==> config.mk <==
export PLATFORM = asap7
export DESIGN_NAME = core_imem
export DESIGN_NICKNAME = d
export VERILOG_FILES = /design/src/rtl/core_imem_pkg.sv /design/src/rtl/core_imem_rotidx.sv /design/src/rtl/core_imem.sv
export SDC_FILE = /design/constraint.sdc
export NUM_CORES = 2
export LEC_CHECK = 0
export BUFFER_PORTS_ARGS = -buffer_cell BUFx2_ASAP7_75t_R
export CELL_PAD_IN_SITES_DETAIL_PLACEMENT = 2
export CELL_PAD_IN_SITES_GLOBAL_PLACEMENT = 2
export CORE_MARGIN = 1
export CORE_UTILIZATION = 43
export CORNER = BC
export DETAILED_ROUTE_END_ITERATION = 8
export PLACE_DENSITY_LB_ADDON = 0.1
export SLEW_MARGIN = 20
export SYNTH_ARGS = -nofsm -noshare
export SYNTH_HDL_FRONTEND = slang
export SYNTH_SLANG_ARGS = --single-unit
==> constraint.sdc <==
# times in ps, capacitances in fF
create_clock -name I_IM_HCLK -period 430 [get_ports I_IM_HCLK]
set_input_delay 129 -clock I_IM_HCLK [delete_from_list [all_inputs] [get_ports I_IM_HCLK]]
set_output_delay 129 -clock I_IM_HCLK [all_outputs]
set_load 10 [all_outputs]
==> src/rtl/core_imem_pkg.sv <==
// Shared types and constants for the rotation-core pixel buffer.
// Latency: n/a (package only).
// Backpressure: n/a (package only).
package core_imem_pkg;

  // Drain-side state of the buffer: waiting for a complete set, or replaying one.
  typedef enum logic [1:0] {
    P_FILL  = 2'h0,
    P_DRAIN = 2'h1
  } imem_state_e;

  // Rotation amounts, same encoding as core_set.
  localparam logic [1:0] P_DEG_0   = 2'd0;
  localparam logic [1:0] P_DEG_90  = 2'd1;
  localparam logic [1:0] P_DEG_180 = 2'd2;
  localparam logic [1:0] P_DEG_270 = 2'd3;

  localparam int P_SET_PIX = 64;

  // Clockwise rotation equivalent to the requested degrees/direction pair.
  function automatic logic [1:0] eff_rot(input logic [1:0] degrees, input logic direction);
    return direction ? degrees : (2'd0 - degrees);
  endfunction

endpackage

==> src/rtl/core_imem_rotidx.sv <==
// Maps a raster output index to the source index of a clockwise-rotated square set.
// Latency: combinational.
// Backpressure: none (pure function).
module core_imem_rotidx
  import core_imem_pkg::*;
#(
  parameter int P_DIM_W = 3
) (
  input  logic [1:0]           eff_i,
  input  logic [2*P_DIM_W-1:0] o_i,
  output logic [2*P_DIM_W-1:0] src_o
);

  logic [P_DIM_W-1:0] row;
  logic [P_DIM_W-1:0] col;

  assign row = o_i[2*P_DIM_W-1:P_DIM_W];
  assign col = o_i[P_DIM_W-1:0];

  // Edge length is a power of two, so (DIM-1)-x is simply ~x.
  always_comb begin
    src_o = o_i;
    case (eff_i)
      P_DEG_0:   src_o = {row, col};
      P_DEG_90:  src_o = {~col, row};
      P_DEG_180: src_o = {~row, ~col};
      P_DEG_270: src_o = {col, ~row};
      default:   src_o = o_i;
    endcase
  end

endmodule

==> src/rtl/core_imem.sv <==
// Pixel set buffer: captures one raster set, replays it rotated; IMEM_PINGPONG_EN adds a second bank.
// Latency: first rotated pixel valid the cycle after the last write accept; 1 pixel/cycle each side.
// Backpressure: WREADY low while the fill bank awaits drain; RDATA held while RVALID && !RREADY.
module core_imem
  import core_imem_pkg::*;
#(
  parameter int P_PIX_W   = 24,
  parameter int P_SET_DIM = 8
) (
  input  logic               I_IM_HCLK,
  input  logic               I_IM_HRESET_N,
  input  logic               I_IM_CLEAR,
  input  logic [P_PIX_W-1:0] I_IM_WDATA,
  input  logic               I_IM_WVALID,
  output logic               O_IM_WREADY,
  input  logic               I_IM_PAD,
  input  logic [1:0]         I_IM_DEGREES,
  input  logic               I_IM_DIRECTION,
  output logic [P_PIX_W-1:0] O_IM_RDATA,
  output logic               O_IM_RVALID,
  input  logic               I_IM_RREADY,
  output logic [15:0]        O_IM_SETS
);

  localparam int DIM_W   = $clog2(P_SET_DIM);
  localparam int IDX_W   = 2 * DIM_W;
  localparam int SET_PIX = P_SET_DIM * P_SET_DIM;
  localparam logic [IDX_W-1:0] LAST_IDX = '1;

  imem_state_e        state_q, state_d;
  logic [IDX_W-1:0]   w_idx_q, w_idx_d;
  logic [IDX_W-1:0]   o_q, o_d;
  logic [IDX_W-1:0]   load_o, src_addr;
  logic [P_PIX_W-1:0] rdata_q, rdata_d;
  logic [P_PIX_W-1:0] wr_val, rd_val;
  logic [15:0]        sets_q, sets_d;
  logic [1:0]         eff_in, rd_eff;
  logic               wready, rvalid;
  logic               wr_acc, rd_acc, fill_done, drain_done;
  logic               next_rdy, load, fwd;

  assign rvalid     = (state_q == P_DRAIN);
  assign wr_acc     = I_IM_WVALID & wready;
  assign rd_acc     = rvalid & I_IM_RREADY;
  assign fill_done  = wr_acc & (w_idx_q == LAST_IDX);
  assign drain_done = rd_acc & (o_q == LAST_IDX);
  assign wr_val     = I_IM_PAD ? '0 : I_IM_WDATA;
  assign eff_in     = eff_rot(I_IM_DEGREES, I_IM_DIRECTION);

  core_imem_rotidx #(.P_DIM_W(DIM_W)) u_rotidx (
    .eff_i (rd_eff),
    .o_i   (load_o),
    .src_o (src_addr)
  );

`ifdef IMEM_PINGPONG_EN
  logic                 fb_q, fb_d, db_q, db_d, rd_bank;
  logic [1:0]           full_q, full_d;
  logic [1:0][1:0]      eff_q, eff_d;
  logic [P_PIX_W-1:0]   mem_q [2*SET_PIX];

  assign wready   = ~full_q[fb_q];
  // While draining, a fill can only complete into the other bank, so it counts as "next ready".
  assign next_rdy = full_q[~db_q] | fill_done;
  assign rd_bank  = (state_q == P_FILL) ? fb_q : (drain_done ? ~db_q : db_q);
  assign rd_eff   = (fill_done && (rd_bank == fb_q)) ? eff_in : eff_q[rd_bank];
  // The pixel written on this edge may be the very one the output register wants.
  assign fwd      = wr_acc && (rd_bank == fb_q) && (src_addr == w_idx_q);
  assign rd_val   = fwd ? wr_val : mem_q[{rd_bank, src_addr}];

  // Bank bookkeeping: fill/drain pointers, occupancy and per-bank rotation.
  always_comb begin
    fb_d   = fb_q;
    db_d   = db_q;
    full_d = full_q;
    eff_d  = eff_q;
    if (fill_done) begin
      full_d[fb_q] = 1'b1;
      eff_d[fb_q]  = eff_in;
      fb_d         = ~fb_q;
      if (state_q == P_FILL) db_d = fb_q;
    end
    if (drain_done) begin
      full_d[db_q] = 1'b0;
      db_d         = ~db_q;
    end
    if (I_IM_CLEAR) begin
      fb_d   = 1'b0;
      db_d   = 1'b0;
      full_d = '0;
    end
  end

  // Bank bookkeeping registers.
  always_ff @(posedge I_IM_HCLK or negedge I_IM_HRESET_N) begin
    if (!I_IM_HRESET_N) begin
      fb_q   <= 1'b0;
      db_q   <= 1'b0;
      full_q <= '0;
      eff_q  <= '0;
    end else begin
      fb_q   <= fb_d;
      db_q   <= db_d;
      full_q <= full_d;
      eff_q  <= eff_d;
    end
  end

  // Pixel storage; contents survive clear and reset.
  always_ff @(posedge I_IM_HCLK) begin
    if (wr_acc && !I_IM_CLEAR) mem_q[{fb_q, w_idx_q}] <= wr_val;
  end
`else
  logic [1:0]           eff_q, eff_d;
  logic [P_PIX_W-1:0]   mem_q [SET_PIX];

  assign wready   = (state_q == P_FILL);
  assign next_rdy = 1'b0;
  assign rd_eff   = (state_q == P_FILL) ? eff_in : eff_q;
  // The pixel written on this edge may be the very one the output register wants.
  assign fwd      = wr_acc && (src_addr == w_idx_q);
  assign rd_val   = fwd ? wr_val : mem_q[src_addr];

  // Rotation is frozen when the set completes so mid-drain input changes are ignored.
  always_comb begin
    eff_d = eff_q;
    if (fill_done) eff_d = eff_in;
  end

  // Rotation register.
  always_ff @(posedge I_IM_HCLK or negedge I_IM_HRESET_N) begin
    if (!I_IM_HRESET_N) eff_q <= P_DEG_0;
    else                eff_q <= eff_d;
  end

  // Pixel storage; contents survive clear and reset.
  always_ff @(posedge I_IM_HCLK) begin
    if (wr_acc && !I_IM_CLEAR) mem_q[w_idx_q] <= wr_val;
  end
`endif

  // Fill/drain sequencing; clear overrides every accept in the same cycle.
  always_comb begin
    state_d = state_q;
    w_idx_d = w_idx_q;
    o_d     = o_q;
    sets_d  = sets_q;
    load    = 1'b0;
    load_o  = '0;
    if (wr_acc) w_idx_d = fill_done ? '0 : (w_idx_q + IDX_W'(1));
    case (state_q)
      P_FILL: begin
        if (fill_done) begin
          state_d = P_DRAIN;
          load    = 1'b1;
        end
      end
      P_DRAIN: begin
        if (rd_acc) begin
          if (drain_done) begin
            o_d    = '0;
            sets_d = sets_q + 16'd1;
            if (next_rdy) load = 1'b1;
            else          state_d = P_FILL;
          end else begin
            o_d    = o_q + IDX_W'(1);
            load_o = o_q + IDX_W'(1);
            load   = 1'b1;
          end
        end
      end
      default: state_d = P_FILL;
    endcase
    if (I_IM_CLEAR) begin
      state_d = P_FILL;
      w_idx_d = '0;
      o_d     = '0;
      sets_d  = sets_q;
      load    = 1'b0;
    end
  end

  // Output register only moves on a new pixel, so it holds through stalls.
  always_comb begin
    rdata_d = rdata_q;
    if (load) rdata_d = rd_val;
  end

  // Control and output registers.
  always_ff @(posedge I_IM_HCLK or negedge I_IM_HRESET_N) begin
    if (!I_IM_HRESET_N) begin
      state_q <= P_FILL;
      w_idx_q <= '0;
      o_q     <= '0;
      rdata_q <= '0;
      sets_q  <= '0;
    end else begin
      state_q <= state_d;
      w_idx_q <= w_idx_d;
      o_q     <= o_d;
      rdata_q <= rdata_d;
      sets_q  <= sets_d;
    end
  end

  assign O_IM_WREADY = wready;
  assign O_IM_RVALID = rvalid;
  assign O_IM_RDATA  = rdata_q;
  assign O_IM_SETS   = sets_q;

endmodule

==> metrics.md <==
| Metric | Value |
|---|---|
| Count of final hold-check violations | `0` |
| Die Span X | `approximately 53 microns` |
| Final period util | `100%` |
| Avg WL per Cell | `around 3.6 microns` |
| Finished Layout Cells | `around 9.4k` |
| Fmax | `between 2 and 2.5 GHz` |
| Post-DRT Antenna Nets | `0` |
| Xor/xnor share of the synthesized area | `0.459%` |
| WP data required | `~490 ps` |
| I/O Buffers | `74` |
| Post-synthesis adder-cell area fraction | `0%` |
| WHS Path Cells | `1` |
| Top_reg_cell synth | `DFFHQNx1` |
| Crit. End Element | `flip-flop` |
| Die height | `between 50 and 60 microns` |
| Max clock buf depth | `3` |
| Final Setup Violations | `2` |
| M2 WL | `about 14000 microns` |
| 1st-iter DRT viols | `approximately 1.8k` |
| Main combinational cell family by area after synthesis | `simple AND/OR/NAND/NOR gates` |
| Dpl hpwl | `approximately 24000 microns` |
| Worst slew pin tran | `192 ps` |
| Mapped Area | `~1100 sq um` |
| Main area contributors after synthesis | `DFFHQNx1 40%, AO21x1 13%, NOR2x1 12%` |
| CP max FO | `25` |
| Site row count | `roughly 190` |
| Fin crit period | `about 430 ps` |
| Post-synthesis compound-gate area fraction | `21.6%` |
| Clock Sinks | `1591` |
| H-tree depth | `3` |
| Worst flop-to-flop path startpoint | `o_q[1]` |
| Hold path startpoint | `O_IM_SETS[15]` |
| RSZ-0062 raised after global routing | `yes` |
| GRT Total Usage | `~14%` |
| Ys Warns | `1` |
| DRC Markers | `0` |
| Critical path type | `reg -> reg` |
| Largest net degree at the start of global routing | `52` |
| Detailed-route vias per instance | `~8.5` |
| Core ar. | `2610 sq um` |
| Post-route cell area | `1210 sq um` |
| Vias | `roughly 80k` |
| Clock-pin slew on the worst setup and hold paths | `between 15 and 20 ps` |
| Final Slew Violations | `0` |
| Routed WL | `roughly 33000 microns` |
| Pwr Total | `around 13 mW` |
| DR WL M3 | `17200 microns` |
| Worst min-delay path endpoint | `O_IM_SETS[15]` |
| Gate Count Post-Synth | `around 9k` |
| Failing checks | `negative setup slack` |
| Simple-gate share of the synthesized area | `approximately 30%` |
| Final #Nets | `slightly below 9k` |
| Setup slack, reg-to-reg | `-2 ps` |
| Total grt overflow | `0` |
| N_diodes | `0` |
| Total clock buffers created by CTS | `between 80 and 90` |
| Hold crit path type | `reg -> reg` |
| Fraction of layout cells with a size suffix above 1 | `roughly 29%` |
| # IOs | `75` |
| Post-route setup slack | `-1.98 ps` |
| Leading cell types by count after synthesis | `1633 x AO21x1, 1563 x NOR2x1, 1536 x DFFHQNx1` |
| Worst r2r dst | `O_IM_RDATA[20]` |
| Number of global-route vias before repair | `between 70k and 80k` |
| DP Cell Count | `roughly 9k` |
| Initial Util | `43.2%` |
| CP startpoint kind | `flip-flop` |
| CTS tree | `built` |
| PD cells | `10800 nW/um^2` |
| First-pass GRT wire length | `roughly 47000 microns` |
| # Max-Cap Violations | `0` |
| Area delta synth->final | `7.00%` |
| Post-synth top area share | `39.7%` |
| Status | `complete, but fails checks` |
| Register area share after synthesis | `about two fifths` |
| Syn avg cell area | `0.129 sq um` |
| Slew HR | `40.1%` |
| VDD IR max | `between 0.004 and 0.005 V` |
| Synthesized flop and latch total | `approximately 1.6k` |
| Async S/R FF share, synth | `around 3.5%` |
| Clock skew | `about 14 ps` |
| DR pass1 iterations | `6` |
| Synth cell types | `39` |
| Count leader, synth | `AO21x1` |
| Largest area contributor in the netlist | `DFFHQNx1` |
| Die ar. | `~2800 sq um` |
| Top routing layer in use | `M6` |
| R2R cell count | `12` |
| Pleak | `~800 nW` |
| Placed Instance Area | `1160 sq um` |
| Root buf cell | `BUFx16f` |
| CP arrival | `around 500 ps` |
| M4 wire length | `~2200 microns` |
| Final RePlAce weighted congestion | `between 0.5 and 0.6` |
| Worst-Skew Late Latency | `roughly 89 ps` |
-- through the flow --
step	hold WS [ps]	setup WS [ps]	TNS (ps)	utilization (%)
6_report	40.2	-1.98	-2.82	46.2
5_1_grt	41.8	-0.827	-1.20	46.2
4_1_cts	33.5	0.139	0	46.2
3_5_place_dp	40.2	-59.4	-1061	44.3
3_3_place_gp	39.4	-57.2	-1023	44.3
2_1_floorplan	38.3	9.39	0	-
-- layout make-up --
| cell class | instances | area, sq um |
|---|---|---|
| clock buffer | 139 | 46.2 |
| clock inverter | 23 | 2.36 |
| fill | 15800 | 1400 |
| inverter | 242 | 10.6 |
| multi-input combinational | 6011 | 582 |
| sequential | 1591 | 469 |
| tap | 569 | 16.6 |
| tie | 55 | 2.41 |
| timing repair buffer | 723 | 79.4 |
-- cell families (layout without fill, tap and decap cells) --
logic type / after synthesis / in the layout
simple gates: 3741 / 3741
buf+inv: 1152 / 1127
flops: 1591 / 1591
compound gates: 2238 / 2238
other cells: 1 / 55
xor+xnor: 32 / 32
-- cell usage in the layout (no fill, tap or decap), types with 4 or more instances in the layout --
cell type / netlist / layout
DFFHQNx1: 1536 / 1536
AND2x2: 1122 / 1122
BUFx6f: 15 / 264
AO221x1: 26 / 25
TIEHIx1: 1 / 55
AND4x1: 7 / 7
INVx8: 0 / 4
BUFx16f: 0 / 9
AO21x1: 1633 / 1633
OR4x1: 5 / 5
NOR2x1: 1563 / 1563
AO32x1: 23 / 23
AND5x1: 94 / 94
AOI221x1: 47 / 47
DFFASRHQNx1: 55 / 55
BUFx12: 0 / 16
BUFx24: 0 / 87
OA21x2: 29 / 29
NAND2x1: 254 / 250
BUFx3: 54 / 377
OR5x1: 53 / 53
AO31x2: 93 / 93
BUFx4f: 4 / 13
OR2x2: 5 / 5
OA221x2: 25 / 25
OA33x2: 242 / 242
OA211x2: 26 / 26
OR3x1: 419 / 417
BUFx2: 837 / 87
NAND2x2: 0 / 4
AND3x1: 216 / 216
XNOR2x2: 26 / 27
OAI21x1: 32 / 32
AOI21x1: 9 / 9
BUFx8: 0 / 4
INVx3: 0 / 12
INVx1: 241 / 241
OA31x2: 50 / 50
-- worst max-delay path: stages (launching register included) --
cell	delay [ps]
DFFASRHQNx1	58
BUFx3	22
OR5x1	38
XOR2x2	31
AO21x1	20
XNOR2x2	32
NAND2x2	24
BUFx4f	28
OA33x2	41
AO21x1	17
AO221x1	30
OAI21x1	8
OA211x2	23
-- flip-flops by register name, summed over array words and instances, names as in the netlist --
register and count:
O_IM_RDATA 24, mem_q 1536, w_idx_q 6, O_IM_SETS 16
state_q 1, eff_q 2, o_q 6
-- metal layers --
layer,vias up,global-route usage [%]
M7,-,0
M6,0,0
M5,2,1.53
M4,288,2.35
M3,3139,30.0
M2,46700,31.9
M1,29500,-
-- worst max path at each step --
| stage | start | end | slack (ps) | depth (start not counted) |
|---|---|---|---|---|
| floorplan | I_IM_CLEAR | O_IM_SETS[15] | 9 | 11 |
| CTS | state_q[0] | O_IM_RDATA[17] | 0.1 | 13 |
| global route | o_q[2] | O_IM_RDATA[17] | -0.8 | 13 |
| finish | o_q[1] | O_IM_RDATA[20] | -2 | 12 |
| global placement | I_IM_DIRECTION | O_IM_RDATA[17] | -57 | 15 |
| detailed placement | I_IM_DIRECTION | O_IM_RDATA[17] | -59 | 15 |
-- what timing repair did --
action | in CTS | in global routing
hold endpoints to repair | 0 | 0
endpoints found under the setup margin | 1 | 11
pin swaps | 1 | 7
hold buffers | 0 | 0
resized for setup | 0 | 6
setup buffers | 9 | 13
-- power breakdown --
part	leakage, nW	switching (mW)	total, mW	internal (mW)
combinational	554	1.01	1.83	0.822
sequential	200	0.131	5.92	5.79
clock	48.5	2.13	5.34	3.21
No activity file was read; power rests on OpenSTA's default activity.
